## src/rtl/egm_latency_monitor.sv

```systemverilog
// EGM stimulus-to-response latency monitor: measures clock cycles from a stimulus
// rising edge to the handler's response rising edge and keeps worst-case/event statistics.
module egm_latency_monitor #(
    parameter int CNT_W   = 16,
    parameter int TIMEOUT = 50000,
    parameter int EVT_W   = 16
) (
    input  logic             clkin_50,
    input  logic             rst,
    input  logic             enable,
    input  logic             clear,
    input  logic             stimulus,
    input  logic             response,
    output logic [CNT_W-1:0] latency,
    output logic             latency_valid,
    output logic [CNT_W-1:0] max_latency,
    output logic [EVT_W-1:0] pulse_count,
    output logic [EVT_W-1:0] missed_count,
    output logic             busy
);

    typedef enum logic [1:0] {
        IDLE      = 2'd0,
        WAIT_RESP = 2'd1,
        DONE      = 2'd2
    } state_t;

    localparam logic [CNT_W-1:0] CNT_LAST = CNT_W'(TIMEOUT - 1);
    localparam logic [CNT_W-1:0] CNT_ONE  = CNT_W'(1);
    localparam logic [EVT_W-1:0] EVT_ONE  = EVT_W'(1);
    localparam logic [EVT_W-1:0] EVT_MAX  = {EVT_W{1'b1}};

    // Event counters stick at all-ones instead of wrapping.
    function automatic logic [EVT_W-1:0] sat_inc(input logic [EVT_W-1:0] value);
        if (value == EVT_MAX) begin
            sat_inc = value;
        end else begin
            sat_inc = value + EVT_ONE;
        end
    endfunction

    state_t           state_r;
    state_t           state_nxt_s;
    logic [CNT_W-1:0] cnt_r;
    logic [CNT_W-1:0] cnt_nxt_s;
    logic             stim_d_r;
    logic             resp_d_r;
    logic             stim_rise_s;
    logic             resp_rise_s;
    logic             accept_s;
    logic             answer_s;
    logic [CNT_W-1:0] answer_lat_s;
    logic             miss_s;
    logic [CNT_W-1:0] latency_r;
    logic             latency_valid_r;
    logic [CNT_W-1:0] max_latency_r;
    logic [EVT_W-1:0] pulse_count_r;
    logic [EVT_W-1:0] missed_count_r;
    logic             busy_r;

    assign stim_rise_s = stimulus & ~stim_d_r;
    assign resp_rise_s = response & ~resp_d_r;

    // Edge-detect history; preset high so a level already high at reset release is no edge.
    always_ff @(posedge clkin_50 or posedge rst) begin
        if (rst) begin
            stim_d_r <= 1'b1;
            resp_d_r <= 1'b1;
        end else begin
            stim_d_r <= stimulus;
            resp_d_r <= response;
        end
    end

    // Next-state, cycle counter and per-cycle statistic update requests.
    always_comb begin
        state_nxt_s  = state_r;
        cnt_nxt_s    = cnt_r;
        accept_s     = 1'b0;
        answer_s     = 1'b0;
        answer_lat_s = {CNT_W{1'b0}};
        miss_s       = 1'b0;
        if (!enable) begin
            state_nxt_s = IDLE;
            cnt_nxt_s   = {CNT_W{1'b0}};
        end else begin
            case (state_r)
                IDLE: begin
                    if (stim_rise_s) begin
                        accept_s  = 1'b1;
                        cnt_nxt_s = {CNT_W{1'b0}};
                        if (resp_rise_s) begin
                            answer_s    = 1'b1;
                            state_nxt_s = DONE;
                        end else begin
                            state_nxt_s = WAIT_RESP;
                        end
                    end else begin
                        state_nxt_s = IDLE;
                    end
                end
                WAIT_RESP: begin
                    // Stimulus falling here is deliberately ignored; only the response matters.
                    if (resp_rise_s) begin
                        answer_s     = 1'b1;
                        answer_lat_s = cnt_r + CNT_ONE;
                        state_nxt_s  = DONE;
                    end else if (cnt_r == CNT_LAST) begin
                        miss_s      = 1'b1;
                        state_nxt_s = DONE;
                    end else begin
                        cnt_nxt_s = cnt_r + CNT_ONE;
                    end
                end
                DONE: begin
                    if (!stimulus && !response) begin
                        state_nxt_s = IDLE;
                    end else begin
                        state_nxt_s = DONE;
                    end
                end
                default: begin
                    state_nxt_s = IDLE;
                    cnt_nxt_s   = {CNT_W{1'b0}};
                end
            endcase
        end
    end

    // FSM state and cycle counter registers.
    always_ff @(posedge clkin_50 or posedge rst) begin
        if (rst) begin
            state_r <= IDLE;
            cnt_r   <= {CNT_W{1'b0}};
            busy_r  <= 1'b0;
        end else begin
            state_r <= state_nxt_s;
            cnt_r   <= cnt_nxt_s;
            busy_r  <= (state_nxt_s == WAIT_RESP);
        end
    end

    // Statistics; clear wins over any update landing in the same cycle.
    always_ff @(posedge clkin_50 or posedge rst) begin
        if (rst) begin
            latency_r       <= {CNT_W{1'b0}};
            latency_valid_r <= 1'b0;
            max_latency_r   <= {CNT_W{1'b0}};
            pulse_count_r   <= {EVT_W{1'b0}};
            missed_count_r  <= {EVT_W{1'b0}};
        end else if (clear) begin
            latency_r       <= {CNT_W{1'b0}};
            latency_valid_r <= 1'b0;
            max_latency_r   <= {CNT_W{1'b0}};
            pulse_count_r   <= {EVT_W{1'b0}};
            missed_count_r  <= {EVT_W{1'b0}};
        end else begin
            latency_valid_r <= answer_s;
            if (answer_s) begin
                latency_r <= answer_lat_s;
                if (answer_lat_s > max_latency_r) begin
                    max_latency_r <= answer_lat_s;
                end
            end
            if (accept_s) begin
                pulse_count_r <= sat_inc(pulse_count_r);
            end
            if (miss_s) begin
                missed_count_r <= sat_inc(missed_count_r);
            end
        end
    end

    assign latency       = latency_r;
    assign latency_valid = latency_valid_r;
    assign max_latency   = max_latency_r;
    assign pulse_count   = pulse_count_r;
    assign missed_count  = missed_count_r;
    assign busy          = busy_r;

endmodule

```

## config.mk

```make
export PLATFORM = ihp-sg13g2
export DESIGN_NAME = egm_latency_monitor
export DESIGN_NICKNAME = d
export VERILOG_FILES = /design/src/rtl/egm_latency_monitor.sv
export SDC_FILE = /design/constraint.sdc
export NUM_CORES = 1
export LEC_CHECK = 0
export ABC_AREA = 1
export CAP_MARGIN = 20
export CORE_MARGIN = 25
export CORE_UTILIZATION = 25
export DETAILED_ROUTE_END_ITERATION = 12
export DONT_BUFFER_PORTS = 1
export PLACE_DENSITY = 0.4
export SLEW_MARGIN = 10
export SYNTH_ARGS = -nofsm -noshare
export SYNTH_HDL_FRONTEND = slang
export SYNTH_SLANG_ARGS = --single-unit
```

## constraint.sdc

```tcl
create_clock -name clkin_50 -period 2.1 [get_ports clkin_50]
set_clock_uncertainty 0.15 [all_clocks]
set_input_delay 0.315 -clock clkin_50 [delete_from_list [all_inputs] [get_ports clkin_50]]
set_output_delay 0.315 -clock clkin_50 [all_outputs]
set_load 0.005 [all_outputs]
```

# [After elaboration in Yosys (flattened, before gate mapping)]
# Index checks and enable logic that the tools add are counted.
[word_totals] reg_bits=86 inputBits=6 output_inout_bits=66 wordCells=80
[classes] addsub=3 magnitude_cmp=1 n_eq_ne=12 mux=38 bitwise_logic=4 reduce_logical=12
[ops] operator="16-bit two-way mux" count=18
[ops] operator="16-bit by 1-bit adder with 16-bit output, second input constant" count=3
[ops] operator="16-bit equality test, second input constant" count=3
[ops] operator="16-bit case mux with 3 select lines" count=1
[ops] operator="16-bit > comparator" count=1
[ops] operator="2-bit two-way mux" count=6
[ops] operator="1-bit two-way mux" count=11
[ops] operator="3-bit != test, second input constant" count=3
[ops] operator="2-bit nonzero test" count=4
[ops] operator="2-bit != test, second input constant" count=3
[ops] operator="2-bit case mux with 3 select lines" count=1
[ops] operator="2-bit AND reduction" count=3
[ops] operator="2-bit by 1-bit equality test with 1-bit output, second input constant" count=2
[ops] operator="4-bit AND reduction" count=1
[ops] operator="1-bit AND" count=2
[ops] operator="2-bit equality test, second input constant" count=1
[ops] operator="1-bit zero test" count=2
[ops] operator="2-bit zero test" count=1
[ops] operator="1-bit inverter" count=2
[ops] operator="1-bit case mux with 2 select lines" count=1
[ops] operator="1-bit logical AND" count=1

# [Depth between registers and ports, before layout]
# Gate-level depths: netlist of the first run.
[logic_depth] depth_word=9 mapped_depth=23 depth_no_buf=22

# [Worst setup path after synthesis of the first run]
# No wires, ideal clock.
[synth_timing] path_kind="flip-flop to flip-flop" start="reg cnt_r[0]" end="reg max_latency_r[0], in the netlist max_latency[0]" setup_time_ns=0.120 arrival_ns=1.783 required_ns=1.830 setup_slack_ns=0.047 stages_incl_launch_ff=20 n_path_buf=2 period_less_slack_ns=2.053 path_cell_list="dfrbpq_1 -> nand3_1 -> nor3_2 -> nand4_1 -> buf_4 -> nor3_2 -> nand3_1 -> nor2_2 -> nor3_2 -> nand2_2 -> o21ai_1 -> nor2_2 -> nand2_1 -> nand2_1 -> nand2_2 -> nand2_2 -> nand2_2 -> buf_8 -> nand3_1 -> nand2_1"
[synth_between] elab_chain_len=7 word_cells_on_any_way=10 cone_classes="add/sub: 1; order compare: 1; mux: 6; reduce/logical: 2"
[synth_lines] item="start: declaration" line="44" text="logic [CNT_W-1:0] cnt_r;"
[synth_lines] item="start signal: assignment" line="134" text="cnt_r <= {CNT_W{1'b0}};"
[synth_lines] item="start signal: assignment" line="138" text="cnt_r <= cnt_nxt_s;"
[synth_lines] item="16-bit by 1-bit adder with 16-bit output *" line="106" text="answer_lat_s = cnt_r + CNT_ONE;"
[synth_lines] item="16-bit two-way mux *" line="104" text="if (resp_rise_s) begin"
[synth_lines] item="16-bit two-way mux *" line="87" text="case (state_r)"
[synth_lines] item="16-bit two-way mux *" line="83" text="if (!enable) begin"
[synth_lines] item="16-bit > comparator / 16-bit two-way mux (equally long branches)" line="161" text="if (answer_lat_s > max_latency_r) begin"
[synth_lines] item="2-bit nonzero test (no source line) / 16-bit two-way mux (equally long branches)"
[synth_lines] item="2-bit AND reduction (no source line) / 16-bit two-way mux (equally long branches)"
[synth_lines] item="end signal: assignment" line="148" text="max_latency_r <= {CNT_W{1'b0}};"
[synth_lines] item="end signal: assignment" line="154" text="max_latency_r <= {CNT_W{1'b0}};"
[synth_lines] item="end signal: assignment" line="162" text="max_latency_r <= answer_lat_s;"
[synth_lines] item="end: declaration" line="56" text="logic [CNT_W-1:0] max_latency_r;"
# Mark *: on every way between the ends. The rest lies on a longest branch, timed or not. The select of a mux whose other input is x is not followed.
# A chain may end at the register's enable or synchronous reset.

# [Worst setup path in the final report of the first run]
[layout_timing] start="reg cnt_r[1]" end="reg cnt_r[13]"
[layout_between] elab_chain_len=5 word_cells_on_any_way=8 cone_classes="add/sub: 1; eq/ne: 2; mux: 4; reduce/logical: 1"
[layout_lines] item="16-bit by 1-bit adder with 16-bit output" line="112" text="cnt_nxt_s = cnt_r + CNT_ONE;"
[layout_lines] item="16-bit two-way mux" line="108" text="end else if (cnt_r == CNT_LAST) begin"
[layout_lines] item="16-bit two-way mux" line="104"
[layout_lines] item="16-bit case mux with 3 select lines" line="87"
[layout_lines] item="16-bit two-way mux" line="83"
# Parallel ways exist; a longest one is shown, timed or not. The select of a mux whose other input is x is not followed.

==> results.txt, run 1 <==
Hold WC Path Type - input pin to flip-flop
Sequential Area - 4170 um^2
Root Driver - buf_8
vias in the first global route - 4426
hold path start - clear
Hold Path End - max_latency[7]
grt total ovfl - 0
fin crit share - 110%
gpl congestion - 0.500
most common cell after layout, fill and taps aside - buf_1
Syn Inst Count - 570
Synth Cell Area - 8220 um^2
Worst-Margin Slew - 0.292 ns
PD cells - 387 nW/um^2
Die Span Y - 231 um
Layout Cells excl Fill - 761
R2R setup slack - -0.21 ns
WL per Instance - 28.1 um
First-pass DRT Iterations - 4
share of layout cells above drive strength 1 - 13.3%
worst-skew pair later-pin latency - 0.30 ns
HPWL Detailed - 16400 um
Fin Setup TNS - -2.85 ns
depth of the CTS H-tree - 4
DR WL Metal4 - 404 um
initial core utilization - 25.6%
Final min period - 2.31 ns
Mapped Avg Cell Area - 14.4 um^2
Fill cells - 2140
static leakage - 1390 nW
Critical Path AT - 2.34 ns
first-pass GRT wire length - 32000 um
Nets - 758
Detail Route Antenna Nets - 0
multi-input logic area - 3640 um^2
crit end category - flip-flop
placed cell areas - 9180 um^2
failing checks - fanout limit, setup timing
clock sink count - 85
routed vias/inst - 5.75
Final setup violation count - 16
Max-cap violations - 0
Tot GR Track Use - 5.34%
tap cells - 0
largest net degree at the start of global routing - 29
r2r worst-path depth - 22
Std-Cell Rows - 47
Worst Path Required - 2.12 ns
CTS tree - built
Min Hold Slack - 0.00935 ns
most frequent cells in the layout - buf_1, dfrbpq_1, inv_1
Slew Viols, Final - 0
Hold Fails Final Rpt - 0
syn_nets - 576
dpl ws - -0.153 ns
crit path launch type - flip-flop
Worst R2R End - cnt_r[13]
area delta synth->final - 28.9%
port bufs - 0
fmax - 432 MHz
I/O Pins - 72
Core ar. - 32100 um^2
crit path kind - flip-flop to flip-flop
Worst slew margin - 88.3%
CTS buffer count - 17
dpl cells - 690
vias - 4379
Metal3 Wirelength - 9670 um
Reg clk slew, reported paths - 0.03 ns
R2R Path Start - cnt_r[1]
Clock Tree Buf Depth - 2
post-synth cell types - 28
RSZ-0062 raised after global routing - true
final instance area - 10600 um^2
yosys warns - 1
critical path peak fanout - 3
worst hold path depth - 3
Metal2 Wirelength - 11300 um
outcome - finished with violations
pins over their fanout limit - 1
DIE AREA - 53500 um^2
initial antenna violation count - 0
Final WS setup - -0.214 ns
Yosys reg bits - 85
Worst IR Drop VDD - 6.92 mV
register area share after synthesis - 50.7%
DIE WIDTH - 231 um
diode count - 0
Top FF cell, synth - dfrbpq_1
DR iter-0 viols - 142
drc violations - 0
routed wire length - 21400 um
how the worst max path moves through the flow:
stage | from | end | depth (start not counted)
2_1_floorplan | cnt_r[0] | max_latency[0] | 19
3_3_place_gp | enable | max_latency[4] | 17
3_5_place_dp | enable | max_latency[13] | 19
4_1_cts | cnt_r[2] | max_latency[3] | 20
5_1_grt | cnt_r[0] | cnt_r[13] | 23
6_report | cnt_r[1] | cnt_r[13] | 22
report_power, final:
| part | internal, W | switching (W) |
|---|---|---|
| clock network | 0.00116 | 0.000552 |
| registers | 0.00222 | 0.0000115 |
| logic | 0.0000596 | 0.000105 |
what timing repair did:
| item | CTS | global route |
|---|---|---|
| setup buffers | 8 | 26 |
| endpoints found under the setup margin | 15 | 37 |
| hold buffers | 6 | 0 |
| endpoints found under the hold margin | 32 | 0 |
| gates resized for setup | 16 | 31 |
| pin swaps | 10 | 25 |
worst max-delay path, cell delays in order, from the launching register on:
cell and delay [ns]:
dfrbpq_2 0.19, nand2_2 0.06, nor3_2 0.12, nand4_1 0.20
nor3_2 0.14, nand3_1 0.14, nor2_1 0.10, nor2_1 0.06
nor3_2 0.12, buf_1 0.09, buf_1 0.06, buf_1 0.07
buf_1 0.07, buf_1 0.07, buf_1 0.07, buf_1 0.07
buf_1 0.07, buf_1 0.07, buf_1 0.06, buf_1 0.06
buf_1 0.06, nand2_1 0.04, o21ai_1 0.04
layer usage:
metal / share of wire, % / vias up / GRT usage, %
Metal2: 53 / 1989 / 12.7
Metal5: 0.066 / - / 0
Metal1: - / 2331 / -
Metal4: 1.9 / 3 / 0.145
Metal3: 45 / 56 / 8.90
registers in the layout, indices dropped and copies added (netlist names), 16 cells and up:
| register | count |
|---|---|
| cnt_r | 16 |
| pulse_count | 16 |
| missed_count | 16 |
| max_latency | 16 |
| latency | 16 |
per-stage QoR:
| stage | util [%] | total power [W] |
|---|---|---|
| after floorplan | - | 0.00233 |
| after global placement | 28.6 | 0.00238 |
| after detailed placement | 28.6 | 0.00239 |
| after CTS | 31.9 | 0.00413 |
| after global routing | 33.0 | 0.00422 |
| final | 33.0 | 0.00410 |
cell families (layout without fill, tap and decap cells):
family	count (synthesis)	after routing	share of synthesized area, %
compound gates	76	76	8.57
buf+inv	91	282	6.96
flops	85	85	50.7
mux	5	5	1.10
simple gates	313	313	32.7
cell usage after synthesis, types with 2 or more instances:
master	n	area share [%]
nor2_1	81	7.2
nand2_2	10	1.3
nor3_1	29	3.2
nor2b_1	10	1.1
nor3_2	6	1.2
o21ai_1	39	4.3
buf_2	6	0.66
nand3b_1	7	1.1
and3_1	3	0.46
and2_1	2	0.22
nor2_2	4	0.53
a22oi_1	3	0.40
a21oi_1	32	3.5
nand2_1	75	6.6
inv_1	68	4.5
nand4_1	10	1.3
nor4_1	4	0.53
nand3_1	65	7.2
buf_1	14	1.2
dfrbpq_1	85	51
nand2b_1	6	0.66
mux2_1	5	1.1
area by class of cell:
type / count / area share, %
clock buffer: 17 / 7.07
clock inverter: 11 / 0.565
timing repair buffer: 185 / 15.0
multi-input combinational: 394 / 34.4
sequential: 85 / 39.4
inverter: 69 / 3.63
Power figures use the tool's default switching activity.
==> run 2: changes to the inputs <==
Settings changed: BUFFER_PORTS_ARGS set to -buffer_cell sg13g2_buf_2, DONT_BUFFER_PORTS 1 to not set, PLACE_DENSITY 0.4 to 0.43, REMOVE_ABC_BUFFERS set to 1.
==> run 2 against run 1 <==
Compared with the run above:
- the flow still finishes with violations (fanout limit, setup timing)
- register-to-register slack improved by 0.06 ns
- flip-flop and latch count did not move
- core utilization rose by 1.1 points
- power fell by 0.15%
- critical endpoint is now max_latency[11]
- largest cell class unchanged
- largest power group unchanged
==> results.txt, run 2 (synthesis results as in run 1) <==
Metal3 Wirelength - 9720 um
first-pass GRT wire length - 30500 um
static leakage - 1360 nW
Critical Path AT - 2.30 ns
most frequent cells in the layout - buf_1, dfrbpq_1, buf_2
port bufs - 71
share of layout cells above drive strength 1 - 20.2%
vias in the first global route - 4725
placed cell areas - 9760 um^2
clock sink count - 85
Metal2 Wirelength - 9830 um
Min Hold Slack - 0.0581 ns
DR WL Metal4 - 350 um
fmax - 444 MHz
dpl cells - 759
I/O Pins - 72
crit path launch type - flip-flop
Hold WC Path Type - input pin to flip-flop
most common cell after layout, fill and taps aside - buf_1
Worst IR Drop VDD - 8.68 mV
multi-input logic area - 3620 um^2
Final setup violation count - 15
Nets - 810
DIE WIDTH - 231 um
worst hold path depth - 3
power share of the clock group - 41.7%
vias - 4533
Fin Setup TNS - -1.79 ns
DIE AREA - 53500 um^2
r2r worst-path depth - 20
PD cells - 374 nW/um^2
Comb power frac - 3.9%
final core occ - 34.2%
Switching Share - 16.2%
Reg clk slew, reported paths - 0.03 ns
Std-Cell Rows - 47
DR iter-0 viols - 175
diode count - 0
critical path cell sequence - nand3_1 > buf_1 > buf_1 > buf_1 > o21ai_1 > nor2_1 > buf_1 > a22oi_1 > nand3b_1 > nor4_1 > nand2_1 > nor3_2 > a21oi_2 > nand2_2 > nand2_2 > nand2_2 > buf_2 > buf_2 > nand3_1 > nand2_1
failing checks - fanout limit, setup timing
grt total ovfl - 0
outcome - finished with violations
tap cells - 0
Int Pwr - 0.00343 W
Core ar. - 32100 um^2
CTS buffer count - 17
Seq pwr share - 54.4%
crit end category - flip-flop
Root Driver - buf_8
Die Span Y - 231 um
Layout Cells excl Fill - 813
Worst slew margin - 88.5%
Final min period - 2.25 ns
fin crit share - 107%
routed vias/inst - 5.58
worst-skew pair later-pin latency - 0.32 ns
Detail Route Antenna Nets - 0
Worst path most repeated cell - buf_1
Hold Fails Final Rpt - 0
Slew Viols, Final - 0
depth of the CTS H-tree - 4
largest net degree at the start of global routing - 17
Sequential Area - 4170 um^2
WL per Instance - 24.5 um
sw power - 0.000664 W
Final WS setup - -0.150 ns
pins over their fanout limit - 1
final instance area - 11000 um^2
Tot GR Track Use - 4.97%
worst stage delay on the critical path - 0.19 ns
Worst Path Required - 2.15 ns
routed wire length - 19900 um
area delta synth->final - 33.4%
critical path peak fanout - 4
HPWL Detailed - 15700 um
First-pass DRT Iterations - 4
Worst-Margin Slew - 0.289 ns
Max-cap violations - 0
drc violations - 0
gpl congestion - 0.504
crit path kind - flip-flop to flip-flop
Fill cells - 2169
Critical-path top delay cell - dfrbpq_2
initial antenna violation count - 0
Clock Tree Buf Depth - 2
CTS tree - built
RSZ-0062 raised after global routing - true
initial core utilization - 25.6%
[run 2: what timing repair did]
| item | 4_1_cts | 5_1_grt |
|---|---|---|
| setup endpoints to repair | 15 | 38 |
| setup buffers | 14 | 15 |
| endpoints found under the hold margin | 1 | 0 |
| pin swaps | 14 | 24 |
| resized for setup | 17 | 27 |
| cloned | 0 | 0 |
| hold buffers | 1 | 0 |
[run 2: cell type report]
type | instances | share of cell area [%]
Clock buffer | 17 | 6.84
Clock inverter | 11 | 0.546
Inverter | 69 | 3.49
Sequential cell | 85 | 38.0
Timing Repair Buffer | 237 | 18.0
Multi-Input combinational cell | 394 | 33.0
[run 2: worst paths after layout]
| check | slack, ns | startpoint | to |
|---|---|---|---|
| max in group asynchronous | 1.00 | rst | max_latency[7] |
| min in group asynchronous | 0.24 | rst | pulse_count[9] |
| setup reg to reg | -0.15 | cnt_r[0] | max_latency[11] |
| hold reg to reg | 0.15 | latency[5] | latency[5] |
| hold / removal | 0.06 | response | resp_d_r |
| setup / recovery | -0.15 | cnt_r[0] | max_latency[11] |
[run 2: power groups by stage]
| stage | combinational (W) | sequential (W) | clock (W) |
|---|---|---|---|
| global route | 0.000181 | 0.00223 | 0.00183 |
| CTS | 0.000159 | 0.00223 | 0.00175 |
| detailed placement | 0.000153 | 0.00225 | 0 |
| global placement | 0.000152 | 0.00225 | 0 |
| floorplan | 0.0000715 | 0.00225 | 0 |
| finish | 0.000160 | 0.00223 | 0.00171 |
[run 2: critical path, delay by kind of cell (launching register included)]
family | cells | cell delay, ns
flops | 1 | 0.19
simple gates | 11 | 0.97
compound gates | 3 | 0.32
buf+inv | 6 | 0.52
[run 2: through the flow]
stage	total power, W	setup slack (ns)
floorplan	0.00232	-0.130
global route	0.00424	-0.361
finish	0.00410	-0.150
CTS	0.00414	-0.129
global placement	0.00240	-0.270
detailed placement	0.00240	-0.268
[run 2: per-layer routing]
| metal | vias up | GRT usage [%] | part of all wire (%) |
|---|---|---|---|
| Metal2 | 2042 | 11.0 | 49 |
| Metal4 | 4 | 0.0883 | 1.8 |
| Metal5 | - | 0 | 0.060 |
| Metal1 | 2425 | - | - |
| Metal3 | 62 | 8.97 | 49 |
==> run 3: changes to the inputs <==
Settings changed: REMOVE_ABC_BUFFERS 1 to not set.
==> run 3 against run 2 <==
Compared with the run above:
- the flow still finishes with violations (fanout limit, setup timing)
- critical path depth grew 1
- highest routed layer is now Metal4
- largest power group unchanged
- sequential power is essentially flat
- core utilization grew 0.25 points
- hold slack lost 0.0065 ns
- flip-flop and latch count is the same
- sequential share of layout area shrank 0.28 points
- first-iteration DRC count shrank 11%
- critical endpoint is now max_latency[5]
==> results.txt, run 3 (synthesis results as in run 1) <==
First-pass DRT Iterations - 4
Detail Route Antenna Nets - 0
vias in the first global route - 4766
Worst slew margin - 89.2%
routed vias/inst - 5.48
initial core utilization - 25.6%
Worst-Margin Slew - 0.272 ns
fin crit share - 106%
Worst Path Required - 2.13 ns
failing checks - fanout limit, setup timing
fmax - 448 MHz
grt total ovfl - 0
first-pass GRT wire length - 32300 um
PD cells - 371 nW/um^2
Hold Fails Final Rpt - 0
Hold WC Path Type - input pin to flip-flop
Nets - 818
CTS tree - built
Worst path most repeated cell - nand2_2
port bufs - 71
Final min period - 2.23 ns
routed wire length - 20700 um
Reg clk slew, reported paths - 0.03 ns
Final WS setup - -0.131 ns
tap cells - 0
depth of the CTS H-tree - 4
Std-Cell Rows - 47
Final setup violation count - 15
Root Driver - buf_8
dpl cells - 765
Worst IR Drop VDD - 13.7 mV
clock sink count - 85
CP Buf/Inv Count - 4
Layout Cells excl Fill - 821
gpl congestion - 0.502
static leakage - 1360 nW
area delta synth->final - 34.3%
share of layout cells above drive strength 1 - 21.2%
Core ar. - 32100 um^2
most common cell after layout, fill and taps aside - buf_1
worst-skew pair later-pin latency - 0.30 ns
critical path peak fanout - 7
drc violations - 0
Tot GR Track Use - 5.24%
WL per Instance - 25.2 um
Clock Tree Buf Depth - 2
CTS buffer count - 17
outcome - finished with violations
Critical Path AT - 2.26 ns
largest net degree at the start of global routing - 17
Die Span Y - 231 um
crit path kind - flip-flop to flip-flop
I/O Pins - 72
DIE AREA - 53500 um^2
vias - 4501
Critical-path top delay cell - dfrbpq_2
Slew Viols, Final - 0
DR iter-0 viols - 156
crit path launch type - flip-flop
DIE WIDTH - 231 um
crit end category - flip-flop
most frequent cells in the layout - buf_1, buf_2, dfrbpq_1
critical path cell sequence - nand2_2 > nor3_2 > nand4_1 > buf_2 > nor3_2 > nand3_1 > buf_1 > nand2_2 > nand3_1 > nor2_2 > buf_2 > o21ai_1 > nor2_2 > nand2_2 > nand2_2 > nand2_2 > nand2_2 > nand2_2 > buf_8 > nand3_1 > nand2_1
HPWL Detailed - 16500 um
RSZ-0062 raised after global routing - true
worst stage delay on the critical path - 0.20 ns
Top Family by Delay on Critical Path - simple AND/OR/NAND/NOR gates
dpl ws - -0.247 ns
pins over their fanout limit - 1
diode count - 0
Max-cap violations - 0
initial antenna violation count - 0
[run 3: repair_timing]
item / in CTS / in global routing
resized for setup: 17 / 30
endpoints found under the hold margin: 1 / 0
pin swaps: 5 / 22
hold buffers: 1 / 0
setup buffers: 15 / 14
setup endpoints to repair: 15 / 32
[run 3: layout make-up]
cell class | count | area (um^2)
inverters | 69 | 381
repair buffers | 245 | 2030
fillers | 2156 | 21000
clock buffers | 17 | 749
multi-input cells | 394 | 3650
flip-flops and latches | 85 | 4170
clock inverters | 11 | 59.9
[run 3: worst reg2reg max path: cells and delay by family (launching register included)]
family	cells	stage delay (ns)
AOI/OAI and AO/OA	1	0.08
buffers and inverters	4	0.44
DFF	1	0.20
and+or+nand+nor	16	1.25
[run 3: path summary, 6_finish.rpt]
check,startpoint,end,slack (ns),depth (start not counted)
worst max-delay path,cnt_r[0],max_latency[5],-0.13,21
worst min-delay path,response,resp_d_r,0.05,3
worst max register to register,cnt_r[0],max_latency[5],-0.13,21
worst min register to register,latency[15],latency[15],0.15,2
max in group asynchronous,rst,missed_count[7],1.10,5
min in group asynchronous,rst,missed_count[4],0.13,2
[run 3: per-layer routing]
metal	global-route usage (%)	vias to the layer above	part of all wire (%)	routed length (um)
Metal5	0	-	0	0
Metal4	0.0642	0	2.4	490
Metal2	12.2	1989	51	10500
Metal1	-	2446	-	-
Metal3	8.99	66	47	9640
[run 3: stage by stage]
step / setup TNS (ns) / util [%] / power [W] / instance area [um^2] / hold WS, ns
after floorplan: 0 / - / 0.00233 / 8220 / 0.130
after global placement: -2.89 / 30.5 / 0.00240 / 9790 / 0.143
after detailed placement: -3.33 / 30.5 / 0.00240 / 9790 / 0.141
after CTS: -1.13 / 33.7 / 0.00412 / 10800 / 0.0344
after global routing: -4.31 / 34.4 / 0.00422 / 11000 / 0.0545
final: -1.82 / 34.4 / 0.00409 / 11000 / 0.0516
[run 3: report_power, final]
group,internal [W],total [W],switching [W]
clock network,0.00116,0.00170,0.000544
logic,0.0000579,0.000162,0.000104
registers,0.00222,0.00223,0.0000116
total,0.00343,0.00409,0.000659
